<file path="config.mk">
export PLATFORM = asap7
export DESIGN_NAME = alu_sequencer
export DESIGN_NICKNAME = d
export VERILOG_FILES = /design/src/rtl/alu_pkg.sv /design/src/rtl/div_step.sv /design/src/rtl/alu_sequencer.sv
export SDC_FILE = /design/constraint.sdc
export NUM_CORES = 1
export LEC_CHECK = 0
export BUFFER_PORTS_ARGS = -buffer_cell BUFx2_ASAP7_75t_R
export CAP_MARGIN = 10
export CORE_MARGIN = 1
export CORE_UTILIZATION = 53
export CORNER = TC
export DETAILED_ROUTE_END_ITERATION = 12
export HOLD_SLACK_MARGIN = 3.0
export PLACE_DENSITY_LB_ADDON = 0.25
export SKIP_CTS_REPAIR_TIMING = 1
export SYNTH_ARGS = -nofsm -noshare
export SYNTH_HDL_FRONTEND = slang
export SYNTH_SLANG_ARGS = --single-unit
</file>
<file path="constraint.sdc">
# times in ps, capacitances in fF
create_clock -name clk -period 960 [get_ports clk]
set_clock_uncertainty 5 [all_clocks]
set_input_delay 96 -clock clk [delete_from_list [all_inputs] [get_ports clk]]
set_output_delay 96 -clock clk [all_outputs]
set_load 1 [all_outputs]
</file>
<file path="src/rtl/alu_pkg.sv">
// alu_pkg: opcodes, FSM state encoding and datapath width shared by the ALU
// sequencer and its divide step.
// Build option: ALU_SEQUENCER_SIGNED_DIV_EN enables signed DIV/REM (ops 21/22).
package alu_pkg;

  localparam int WIDTH = 32;

  localparam logic [4:0] OP_ADD    = 5'd0;
  localparam logic [4:0] OP_SUB    = 5'd2;
  localparam logic [4:0] OP_OR     = 5'd4;
  localparam logic [4:0] OP_AND    = 5'd5;
  localparam logic [4:0] OP_NOT    = 5'd6;
  localparam logic [4:0] OP_XOR    = 5'd7;
  localparam logic [4:0] OP_CMP    = 5'd8;
  localparam logic [4:0] OP_MOV    = 5'd9;
  localparam logic [4:0] OP_SHL    = 5'd12;
  localparam logic [4:0] OP_SHR    = 5'd13;
  localparam logic [4:0] OP_MULL16 = 5'd16;
  localparam logic [4:0] OP_MULLO  = 5'd17;
  localparam logic [4:0] OP_MULHI  = 5'd18;
  localparam logic [4:0] OP_DIVU   = 5'd19;
  localparam logic [4:0] OP_REMU   = 5'd20;
  localparam logic [4:0] OP_DIV    = 5'd21;
  localparam logic [4:0] OP_REM    = 5'd22;

  typedef enum logic [1:0] {
    IDLE = 2'd0,
    EXEC = 2'd1,
    DIV  = 2'd2,
    FIX  = 2'd3
  } state_e;

  // True for opcodes handled by the sequencer's own divider rather than the ALU.
  function automatic logic is_div_op(input logic [4:0] op);
    logic hit;
    hit = (op == OP_DIVU) || (op == OP_REMU);
`ifdef ALU_SEQUENCER_SIGNED_DIV_EN
    hit = hit || (op == OP_DIV) || (op == OP_REM);
`endif
    return hit;
  endfunction

  // True for the remainder flavours (result comes from the remainder register).
  function automatic logic is_rem_op(input logic [4:0] op);
    return (op == OP_REMU) || (op == OP_REM);
  endfunction

endpackage

</file>
<file path="src/rtl/div_step.sv">
// div_step: one MSB-first restoring-division iteration. The shifted
// remainder is one bit wider than the datapath so the compare never wraps.
module div_step #(
  parameter int W = alu_pkg::WIDTH
) (
  input  logic [W-1:0] rem_i,
  input  logic [W-1:0] divisor_i,
  input  logic         bit_i,
  output logic [W-1:0] rem_o,
  output logic         q_o
);

  logic [W:0] shifted_s;

  // Shift in the next dividend bit and subtract the divisor when it fits.
  always_comb begin
    shifted_s = {rem_i, bit_i};
    if (shifted_s >= {1'b0, divisor_i}) begin
      rem_o = shifted_s[W-1:0] - divisor_i;
      q_o   = 1'b1;
    end else begin
      rem_o = shifted_s[W-1:0];
      q_o   = 1'b0;
    end
  end

endmodule

</file>
<file path="src/rtl/alu_sequencer.sv">
// alu_sequencer: issue/capture stage around the external combinational ALU,
// adding a multi-cycle restoring divider for DIVU/REMU (and DIV/REM).
// Build option: ALU_SEQUENCER_SIGNED_DIV_EN enables signed ops 21/22; when
// undefined they fall through to the ALU like any other unknown opcode.
module alu_sequencer #(
  parameter int WIDTH      = alu_pkg::WIDTH,
  parameter int DIV_CYCLES = 32
) (
  input  logic             clk,
  input  logic             reset,
  input  logic             start,
  input  logic [WIDTH-1:0] a_in,
  input  logic [WIDTH-1:0] b_in,
  input  logic [7:0]       op_in,
  output logic             busy,
  output logic             done,
  output logic [WIDTH-1:0] result,
  output logic             is_zero,
  output logic             is_negative,
  output logic [WIDTH-1:0] alu_a,
  output logic [WIDTH-1:0] alu_b,
  output logic [7:0]       alu_op,
  input  logic [WIDTH-1:0] alu_c,
  input  logic             alu_zero,
  input  logic             alu_neg
);

  import alu_pkg::*;

  localparam int CNT_W = $clog2(DIV_CYCLES) + 1;
  localparam logic [CNT_W-1:0] CNT_LAST = CNT_W'(DIV_CYCLES - 1);
  localparam logic [CNT_W-1:0] CNT_ONE  = CNT_W'(1);
  localparam logic [WIDTH-1:0] ZERO_W   = {WIDTH{1'b0}};
  localparam logic [WIDTH-1:0] ONES_W   = {WIDTH{1'b1}};

  state_e           state_q, state_d;
  logic [WIDTH-1:0] a_q, a_d, b_q, b_d;
  logic [7:0]       op_q, op_d;
  logic             busy_q, busy_d, done_q, done_d;
  logic [WIDTH-1:0] result_q, result_d;
  logic             zero_q, zero_d, neg_q, neg_d;
  logic [WIDTH-1:0] dvd_q, dvd_d, dsr_q, dsr_d, quo_q, quo_d, rem_q, rem_d;
  logic [CNT_W-1:0] cnt_q, cnt_d;

  logic [4:0]       op5_s;
  logic             is_div_s, is_rem_s;
  logic [WIDTH-1:0] abs_a_s, abs_b_s;
  logic [WIDTH-1:0] step_rem_s;
  logic             step_q_s;
  logic [WIDTH-1:0] raw_s, fix_val_s;

  assign op5_s    = op_q[4:0];
  assign is_div_s = is_div_op(op5_s);
  assign is_rem_s = is_rem_op(op5_s);

`ifdef ALU_SEQUENCER_SIGNED_DIV_EN
  logic is_signed_s;
  assign is_signed_s = (op5_s == OP_DIV) || (op5_s == OP_REM);

  // Magnitudes fed to the unsigned divider for the signed opcodes.
  always_comb begin
    if (is_signed_s && a_q[WIDTH-1]) begin
      abs_a_s = -a_q;
    end else begin
      abs_a_s = a_q;
    end
    if (is_signed_s && b_q[WIDTH-1]) begin
      abs_b_s = -b_q;
    end else begin
      abs_b_s = b_q;
    end
  end
`else
  assign abs_a_s = a_q;
  assign abs_b_s = b_q;
`endif

  div_step #(.W(WIDTH)) u_div_step (
    .rem_i     (rem_q),
    .divisor_i (dsr_q),
    .bit_i     (dvd_q[WIDTH-1]),
    .rem_o     (step_rem_s),
    .q_o       (step_q_s)
  );

  // Final divide value: zero-divisor convention, then sign correction.
  always_comb begin
    raw_s = is_rem_s ? rem_q : quo_q;
    if (b_q == ZERO_W) begin
      fix_val_s = is_rem_s ? a_q : ONES_W;
    end else begin
`ifdef ALU_SEQUENCER_SIGNED_DIV_EN
      if (is_signed_s && (is_rem_s ? a_q[WIDTH-1] : (a_q[WIDTH-1] ^ b_q[WIDTH-1]))) begin
        fix_val_s = -raw_s;
      end else begin
        fix_val_s = raw_s;
      end
`else
      fix_val_s = raw_s;
`endif
    end
  end

  // Next-state and datapath update for the IDLE/EXEC/DIV/FIX sequencer.
  always_comb begin
    state_d  = state_q;
    a_d      = a_q;
    b_d      = b_q;
    op_d     = op_q;
    done_d   = 1'b0;
    result_d = result_q;
    zero_d   = zero_q;
    neg_d    = neg_q;
    dvd_d    = dvd_q;
    dsr_d    = dsr_q;
    quo_d    = quo_q;
    rem_d    = rem_q;
    cnt_d    = cnt_q;
    case (state_q)
      IDLE: begin
        if (start) begin
          a_d     = a_in;
          b_d     = b_in;
          op_d    = op_in;
          state_d = EXEC;
        end else begin
          state_d = IDLE;
        end
      end
      EXEC: begin
        if (is_div_s) begin
          dvd_d = abs_a_s;
          dsr_d = abs_b_s;
          quo_d = ZERO_W;
          rem_d = ZERO_W;
          cnt_d = {CNT_W{1'b0}};
          if (b_q == ZERO_W) begin
            state_d = FIX;
          end else begin
            state_d = DIV;
          end
        end else begin
          result_d = alu_c;
          zero_d   = alu_zero;
          neg_d    = alu_neg;
          done_d   = 1'b1;
          state_d  = IDLE;
        end
      end
      DIV: begin
        dvd_d = {dvd_q[WIDTH-2:0], 1'b0};
        rem_d = step_rem_s;
        quo_d = {quo_q[WIDTH-2:0], step_q_s};
        cnt_d = cnt_q + CNT_ONE;
        if (cnt_q == CNT_LAST) begin
          state_d = FIX;
        end else begin
          state_d = DIV;
        end
      end
      FIX: begin
        result_d = fix_val_s;
        zero_d   = (fix_val_s == ZERO_W);
        neg_d    = fix_val_s[WIDTH-1];
        done_d   = 1'b1;
        state_d  = IDLE;
      end
      default: begin
        state_d = IDLE;
      end
    endcase
    busy_d = (state_d != IDLE);
  end

  // State, operand, divider and output registers; reset aborts any operation.
  always_ff @(posedge clk or posedge reset) begin
    if (reset) begin
      state_q  <= IDLE;
      a_q      <= ZERO_W;
      b_q      <= ZERO_W;
      op_q     <= 8'd0;
      busy_q   <= 1'b0;
      done_q   <= 1'b0;
      result_q <= ZERO_W;
      zero_q   <= 1'b1;
      neg_q    <= 1'b0;
      dvd_q    <= ZERO_W;
      dsr_q    <= ZERO_W;
      quo_q    <= ZERO_W;
      rem_q    <= ZERO_W;
      cnt_q    <= {CNT_W{1'b0}};
    end else begin
      state_q  <= state_d;
      a_q      <= a_d;
      b_q      <= b_d;
      op_q     <= op_d;
      busy_q   <= busy_d;
      done_q   <= done_d;
      result_q <= result_d;
      zero_q   <= zero_d;
      neg_q    <= neg_d;
      dvd_q    <= dvd_d;
      dsr_q    <= dsr_d;
      quo_q    <= quo_d;
      rem_q    <= rem_d;
      cnt_q    <= cnt_d;
    end
  end

  assign busy        = busy_q;
  assign done        = done_q;
  assign result      = result_q;
  assign is_zero     = zero_q;
  assign is_negative = neg_q;
  assign alu_a       = a_q;
  assign alu_b       = b_q;
  assign alu_op      = op_q;

endmodule
</file>
==> results of run 1 <==
-- metrics by stage --
step | cells | cell area (um2)
final | 2210 | 257
after global placement | 2081 | 243
after CTS | 2134 | 251
after floorplan | 1807 | 229
after global routing | 2210 | 257
after detailed placement | 2081 | 243
-- placed cells by master (no fill, tap or decap), drive strengths merged, types with 12 or more instances in the layout --
master / count
OR3: 41
AOI21: 14
OAI22: 33
BUF: 350
DFFASRHQN: 244
TIEHI: 244
XNOR2: 61
NAND2: 147
INV: 236
AND4: 27
AO21: 101
MAJ: 12
OA211: 51
AND3: 31
AND2: 88
AO32: 36
AO22: 39
OA21: 140
AO221: 41
OAI21: 50
OR2: 16
-- cell type report --
class / count / area, um2 / area share
multi-input cells: 987 / 108 / 0.420
repair buffers: 300 / 23.0 / 0.0895
well taps: 148 / 4.32 / 0.0168
clock inverters: 3 / 0.496 / 0.00193
flip-flops and latches: 244 / 92.5 / 0.360
tie cells: 244 / 10.7 / 0.0415
inverters: 234 / 10.3 / 0.0402
clock buffers: 50 / 7.77 / 0.0302
-- how the worst min path moves through the flow --
stage | cells after the start | from | end | slack [ps]
after floorplan | 1 | result[1]$_DFFE_PP0P_ | result[1]$_DFFE_PP0P_ | 50
after global placement | 1 | result[21]$_DFFE_PP0P_ | result[21]$_DFFE_PP0P_ | 52
after detailed placement | 1 | result[7]$_DFFE_PP0P_ | result[7]$_DFFE_PP0P_ | 52
after CTS | 2 | a_in[4] | alu_a[4]$_DFFE_PP0P_ | -0.5
after global routing | 2 | b_in[30] | alu_b[30]$_DFFE_PP0P_ | 4
final | 3 | reset | dsr_q[21]$_DFFE_PP0P_ | 9
-- report_power, final --
group | total (uW) | leakage [uW] | switching, uW | internal [uW]
combinational | 856 | 0.129 | 409 | 447
clock | 265 | 0.0107 | 111 | 153
sequential | 572 | 0.0413 | 144 | 428
-- routing by layer --
metal  global-route usage  vias up
M7                      0        -
M2                  0.296     9258
M5                 0.0238        0
M4                 0.0419      169
M1                      -     6074
M6                      0        0
M3                  0.249     1312
-- critical path, stage by stage (launching register included) --
cell         delay [ps]
DFFASRHQNx1         160
INVx1               122
NAND2x1             146
AND2x2               95
INVx2               109
OA211x2              86
AO21x1               25
-- kinds of logic after synthesis --
| group | after synthesis |
|---|---|
| adder cells (fa/ha/maj) | 13 |
| AO/OA/AOI/OAI | 524 |
| buffers and inverters | 332 |
| other | 1 |
| AND/OR/NAND/NOR | 384 |
| XOR/XNOR | 66 |
| flip-flops | 244 |
-- registers in the layout, indices dropped and copies added, names as in the netlist, 2 cells and up --
register / cells
alu_a: 32
alu_b: 32
alu_op: 8
cnt_q: 6
dsr_q: 32
dvd_q: 32
quo_q: 32
rem_q: 32
result: 32
state_q: 2
==> flow_metrics.tcl, run 1 <==
set metrics [dict create \
    outcome "finished, final reports clean" \
    async_reset_ff_frac 1.00 \
    place.gp.congestion 0.615 \
    numCtsBuffers 30 \
    post-route-util 0.635 \
    critical_path_arrival_ps 877 \
    synth.cell_area_um2 218 \
    m2_length_mm 1.85 \
    drv_slew 0 \
    cp-end-kind "register" \
    area_growth_pct 17.7 \
    die_y_um 22.3 \
    rr_worst_depth 6 \
    synth-compound-area-share 0.277 \
    grt-ovfl-total 0 \
    synth.area.top_cells "DFFASRHQNx1 (42%), OA21x2 (6.5%), NAND2x1 (5.9%), INVx1 (4.7%), AO21x1 (4.0%)" \
    relSlewSlack 0.0952 \
    worst_slack_ps 179 \
    clk_path_buf_depth 3 \
    leakage_uw 0.181 \
    crit_end "dvd_q[1]$_DFFE_PP0P_" \
    cts_tree "done" \
    ys_ff_latch 244 \
    wl_m4_um 743 \
    final_antenna_net_count 0 \
    viasPerCell 7.61 \
    cts_root_buf "BUFx4" \
    yosys-top-cells-count "DFFASRHQNx1 (244), INVx1 (233), NAND2x1 (147), OA21x2 (140), AO21x1 (101)" \
    synthAdderAreaFrac 0.00814 \
    synth_area_per_cell_um2 0.140 \
    p_total_uw 1690 \
    irDropWorstVdd_mv 2.00 \
    final.setup.tns_ps 0 \
    min_path_type "primary input to async pin" \
    criticalPathCategory "register to register" \
    maxCapViolCount 0 \
    place.port_buffers 216 \
    core_um2 405 \
    yosysMostFrequentCell "DFFASRHQNx1" \
    r2r-start "state_q[1]$_DFF_PP0_" \
    synth_cells 1564 \
    grtUsageTotal 0.124 \
    first_global_vias 14700 \
    reg2reg_to "dvd_q[1]$_DFFE_PP0P_" \
    grt_max_degree 152 \
    cp_max_fo 38 \
    synthFlopType "DFFASRHQNx1" \
    antenna_cells 0 \
    dp_slack_ps 207 \
    nNetsFinal 2151 \
    yosysSeqAreaShare 0.423 \
    synth_comb_area_leader "compound AO/OA/AOI/OAI gates" \
    clock_latency_ps 108 \
    drtIter0Drc 492 \
    routedWlPerCell_um 2.42 \
    cp-startpoint "state_q[1]$_DFF_PP0_" \
    fin_crit_ps 781 \
    die_area_um2 497 \
    setup_violations 0 \
    grt_pass1_wl_mm 8.07 \
    rrSetupSlack_ps 179 \
    die_w_um 22.3 \
    synth_largest_area_cell "DFFASRHQNx1" \
    yosys.area_share.simple 0.160 \
    vias 16800 \
    drive_gt1_frac 0.354 \
    clk_pin_slew_worst_paths_ps 16 \
    clock_sinks 244 \
    num_io_pins 217 \
    std_cell_rows 74 \
    power_density_nw_per_um2 6590 \
    dpl.hpwl_mm 3.83 \
    hold_viol 0 \
    initial_core_util 0.540 \
    tightest_slew_ps 290 \
    wl_m3_mm 2.60 \
    wl_mm 5.34 \
    cts_htree_levels 1 \
    start_kind "register" \
    top_layer_used "M5" \
    required_ps 1056 \
    yosysTopAreaCellShare 0.423 \
    grt_setup_unrepaired "no" \
    firstDrtPassIters 5 \
    drc 0 \
    min_period_over_period 0.813 \
    fillCellCount 2152 \
    fmax_ghz 1.28 \
    synth_xor_area_frac 0.0495 \
    ys_warn_count 1 \
    holdWs_ps 9.20 \
    yosys.cell_types.count 44 \
]
No activity file was read; power rests on OpenSTA's default activity.
==> inputs of run 2 (changes only) <==
==> constraint.sdc (replaced) <==
# times in ps, capacitances in fF
create_clock -name clk -period 820 [get_ports clk]
set_clock_uncertainty 5 [all_clocks]
set_input_delay 82 -clock clk [delete_from_list [all_inputs] [get_ports clk]]
set_output_delay 82 -clock clk [all_outputs]
set_load 1 [all_outputs]
==> run 2 against run 1 <==
Effect of this change: largest power group unchanged; critical endpoint is now is_zero$_DFFE_PP1P_; highest routed layer unchanged; flip-flop and latch count is the same; clock power rose by 12%; via count grew 1.3%; final cell count is 0.14% lower; register-to-register slack gained 55 ps; sequential share of layout area rose by 0.14 points.
==> flow_metrics.tcl, run 2 (same netlist as run 1, synthesis figures left out) <==
set metrics [dict create \
    critical_path_arrival_ps 664 \
    worstPathCellList "AND4x1 > NAND2x1 > OR4x1 > NOR2x1 > AO22x1 > AND4x1 > AND5x1 > AND5x1 > OA22x2" \
    layout_commonest_cell "BUFx2" \
    area_growth_pct 17.3 \
    place.port_buffers 216 \
    fmax_ghz 1.71 \
    std_cell_rows 74 \
    wl_m3_mm 2.52 \
    place.gp.congestion 0.613 \
    wl_mm 5.38 \
    clock_sinks 244 \
    dpl.hpwl_mm 3.98 \
    min_period_over_period 0.714 \
    relSlewSlack 0.0545 \
    clk_path_buf_depth 3 \
    drv_slew 0 \
    path_buf_inv 0 \
    slowest_stage "NOR2x1" \
    die_w_um 22.3 \
    power_density_nw_per_um2 7710 \
    grt_setup_unrepaired "no" \
    cp_top_family "simple AND/OR/NAND/NOR gates" \
    holdWs_ps 11.7 \
    drtIter0Drc 501 \
    fin_cells 2207 \
    cp_slowest_stage_delay_ps 127 \
    grt-ovfl-total 0 \
    grtUsageTotal 0.126 \
    wl_m4_um 746 \
    p_total_uw 1970 \
    leakage_uw 0.179 \
    vias 17000 \
    final_antenna_net_count 0 \
    maxCapViolCount 0 \
    initial_core_util 0.540 \
    die_y_um 22.3 \
    cts_tree "done" \
    grt_pass1_wl_mm 8.15 \
    firstDrtPassIters 5 \
    core_um2 405 \
    min_path_type "primary input to register" \
    cts_htree_levels 1 \
    setup_violations 0 \
    fin_crit_ps 586 \
    final.setup.tns_ps 0 \
    clock_latency_ps 105 \
    num_io_pins 217 \
    drc 0 \
    hold_viol 0 \
    required_ps 898 \
    drive_gt1_frac 0.353 \
    nNetsFinal 2152 \
    cp-end-kind "register" \
    first_global_vias 14500 \
    cts_root_buf "BUFx4" \
    dp.cells 2083 \
    outcome "finished, final reports clean" \
    rrSetupSlack_ps 234 \
    routedWlPerCell_um 2.44 \
    criticalPathCategory "register to register" \
    die_area_um2 497 \
    numCtsBuffers 29 \
    viasPerCell 7.71 \
    m2_length_mm 1.98 \
    clk_pin_slew_worst_paths_ps 16 \
    tightest_slew_ps 303 \
    cp_max_fo 34 \
    irDropWorstVdd_mv 2.48 \
    start_kind "register" \
    grt_max_degree 147 \
    antenna_cells 0 \
    final_cell_mix "BUFx2 (298), DFFASRHQNx1 (244), TIEHIx1 (244)" \
]
run 2: layout make-up:
class / instances / area [um2]
Fill cell: 2142 / 148
Multi-Input combinational cell: 987 / 108
Sequential cell: 244 / 92.5
Timing Repair Buffer: 302 / 22.5
Tie cell: 244 / 10.7
Inverter: 234 / 10.3
Clock buffer: 47 / 7.51
Tap cell: 148 / 4.32
Clock inverter: 1 / 0.321
run 2: final timing paths:
path,startpoint,to,depth (start not counted)
min in group asynchronous,reset,dsr_q[21]$_DFFE_PP0P_,4
max,alu_b[31]$_DFFE_PP0P_,is_zero$_DFFE_PP1P_,9
max in group asynchronous,reset,dvd_q[5]$_DFFE_PP0P_,5
min,b_in[18],alu_b[18]$_DFFE_PP0P_,3
max reg2reg,alu_b[31]$_DFFE_PP0P_,is_zero$_DFFE_PP1P_,9
min reg2reg,result[18]$_DFFE_PP0P_,result[18]$_DFFE_PP0P_,1
run 2: through the flow:
step / utilization / setup slack (ps) / instance area, um2
after floorplan: - / 268 / 229
after global placement: 0.600 / 262 / 243
after detailed placement: 0.600 / 243 / 243
after CTS: 0.619 / 240 / 251
after global routing: 0.633 / 219 / 256
final: 0.633 / 234 / 256
run 2: worst min-delay path, cell delays in order:
cell and delay, ps:
BUFx2 15, BUFx2 17, OA21x2 22
run 2: report_power, final:
part,switching (uW),internal [uW]
logic,482,523
registers,169,501
clock network,124,174
total,775,1200
run 2: metal layers:
layer / part of all wire / GRT usage
M6: 0 / 0
M7: 0 / 0
M5: 0.026 / 0.0196
M4: 0.14 / 0.0351
M3: 0.47 / 0.240
M2: 0.37 / 0.326
==> inputs of run 3 (changes only) <==
==> constraint.sdc (replaced) <==
# times in ps, capacitances in fF
create_clock -name clk -period 525 [get_ports clk]
set_clock_uncertainty 5 [all_clocks]
set_input_delay 52.5 -clock clk [delete_from_list [all_inputs] [get_ports clk]]
set_output_delay 52.5 -clock clk [all_outputs]
set_load 1 [all_outputs]
==> run 3 against run 2 <==
Effect of this change: the run now ends with max-slew violations unresolved; power rose by 63%; utilization rose by 4.6 points; fmax rose by 21%; count of clock-buffer cells in the layout rose by 4; sequential power rose by 51%; flip-flop and latch count did not move; worst hold slack improved by 0.48 ps; combinational power rose by 70%.
==> flow_metrics.tcl, run 3 (same netlist as run 1, synthesis figures left out) <==
set metrics [dict create \
    numCtsBuffers 30 \
    die_y_um 22.3 \
    dp.cells 2110 \
    fin_area_um2 275 \
    wl_mm 5.73 \
    postPlaceCellArea_um2 245 \
    firstDrtPassIters 4 \
    relSlewSlack -0.000929 \
    failed_checks "max-slew violations" \
    routedWlPerCell_um 2.33 \
    intPower_uw 1970 \
    leakage_uw 0.199 \
    cp-end-kind "register" \
    core_um2 405 \
    clock_sinks 244 \
    nNetsFinal 2394 \
    p_sw_uw 1250 \
    die_w_um 22.3 \
    clk_path_buf_depth 3 \
    fillCellCount 2060 \
    antenna_cells 0 \
    final.setup.tns_ps 0 \
    critical_path_arrival_ps 579 \
    worst_slack_ps 40.5 \
    grt_setup_unrepaired "no" \
    num_io_pins 217 \
    viasPerCell 7.40 \
    area_growth_pct 25.8 \
    combPwrFrac 0.533 \
    hold_viol 0 \
    initial_core_util 0.540 \
    place.port_buffers 216 \
    start_kind "register" \
    p_sw_frac 0.388 \
    irDropWorstVdd_mv 3.78 \
    power_density_nw_per_um2 11700 \
    cts_root_buf "BUFx4" \
    fmax_ghz 2.06 \
    drive_gt1_frac 0.422 \
    dp_slack_ps 54.4 \
    grtUsageTotal 0.126 \
    dpl.hpwl_mm 3.96 \
    fin_cells 2453 \
    vias 18200 \
    setup_violations 0 \
    grt_max_degree 102 \
    tightest_slew_ps 320 \
    place.gp.congestion 0.637 \
    cts_htree_levels 1 \
    min_period_over_period 0.923 \
    layout_commonest_cell "BUFx2" \
    die_area_um2 497 \
    cts_tree "done" \
    drc 0 \
    maxCapViolCount 0 \
    outcome "finished with violations" \
    min_path_type "primary input to register" \
    clk_pin_slew_worst_paths_ps 16 \
    clock_latency_ps 108 \
    power_frac_clock 0.154 \
    drv_slew 3 \
    grt_pass1_wl_mm 8.14 \
    required_ps 619 \
    final_antenna_net_count 0 \
    fin_crit_ps 485 \
    drtIter0Drc 559 \
    seq_power_share 0.314 \
    std_cell_rows 74 \
    final_cell_mix "BUFx2 (513), DFFASRHQNx1 (244), TIEHIx1 (244)" \
    criticalPathCategory "register to register" \
    p_total_uw 3220 \
    first_global_vias 14700 \
    grt-ovfl-total 0 \
    cp_max_fo 20 \
]
## run 3: cell count changes in the layout (fill, tap and decap cells not counted), sizes merged
| cell | delta |
|---|---|
| INV | +1 |
| BUF | +245 |
## run 3: layout make-up
class | instances | area, um2 | area share
timing repair buffer | 543 | 40.5 | 0.147
sequential | 244 | 92.5 | 0.337
inverter | 234 | 10.3 | 0.0376
clock inverter | 2 | 0.423 | 0.00154
clock buffer | 51 | 8.08 | 0.0294
multi-input combinational | 987 | 108 | 0.393
tie | 244 | 10.7 | 0.0388
tap | 148 | 4.32 | 0.0157
## run 3: critical path, stage by stage, from the launching register on
cell	delay, ps
DFFASRHQNx1	70
INVx1	37
AO22x1	34
AO32x1	36
AO221x1	37
AO221x1	33
AND4x2	70
NOR2x2	60
OR4x1	50
AO32x1	30
## run 3: final timing paths
kind                                            start                     to  slack [ps]  depth (start not counted)
worst max-delay path            rem_q[10]$_DFFE_PP0P_  rem_q[19]$_DFFE_PP0P_          40                          9
worst min-delay path                          a_in[6]   alu_a[6]$_DFFE_PP0P_          12                          5
worst max register to register  rem_q[10]$_DFFE_PP0P_  rem_q[19]$_DFFE_PP0P_          40                          9
worst min register to register  result[8]$_DFFE_PP0P_  result[8]$_DFFE_PP0P_          51                          1
max in group asynchronous                       reset  rem_q[28]$_DFFE_PP0P_         357                          6
min in group asynchronous                       reset  dsr_q[26]$_DFFE_PP0P_          13                          5
## run 3: power groups by stage
stage,sequential (uW),clock [uW],combinational (uW)
6_report,1010,495,1720
2_1_floorplan,978,0,1350
4_1_cts,1010,497,1610
3_3_place_gp,1010,0,1590
3_5_place_dp,1020,0,1610
5_1_grt,1020,516,1790
## run 3: layer usage
layer  routed length, um  GRT usage  up-vias  part of all wire
M2                  1940      0.305     9952              0.34
M3                  2840      0.251     1459              0.50
M5                   184     0.0294        2             0.032
M6                     0          0        0                 0
M7                     0          0        -                 0
M4                   761     0.0348      183              0.13
M1                     -          -     6555                 -
## run 3: per-stage QoR
step,hold slack [ps],utilization
after floorplan,49.8,-
after global placement,51.4,0.606
after detailed placement,51.8,0.606
after CTS,-42.9,0.627
after global routing,4.38,0.679
final,12.2,0.679
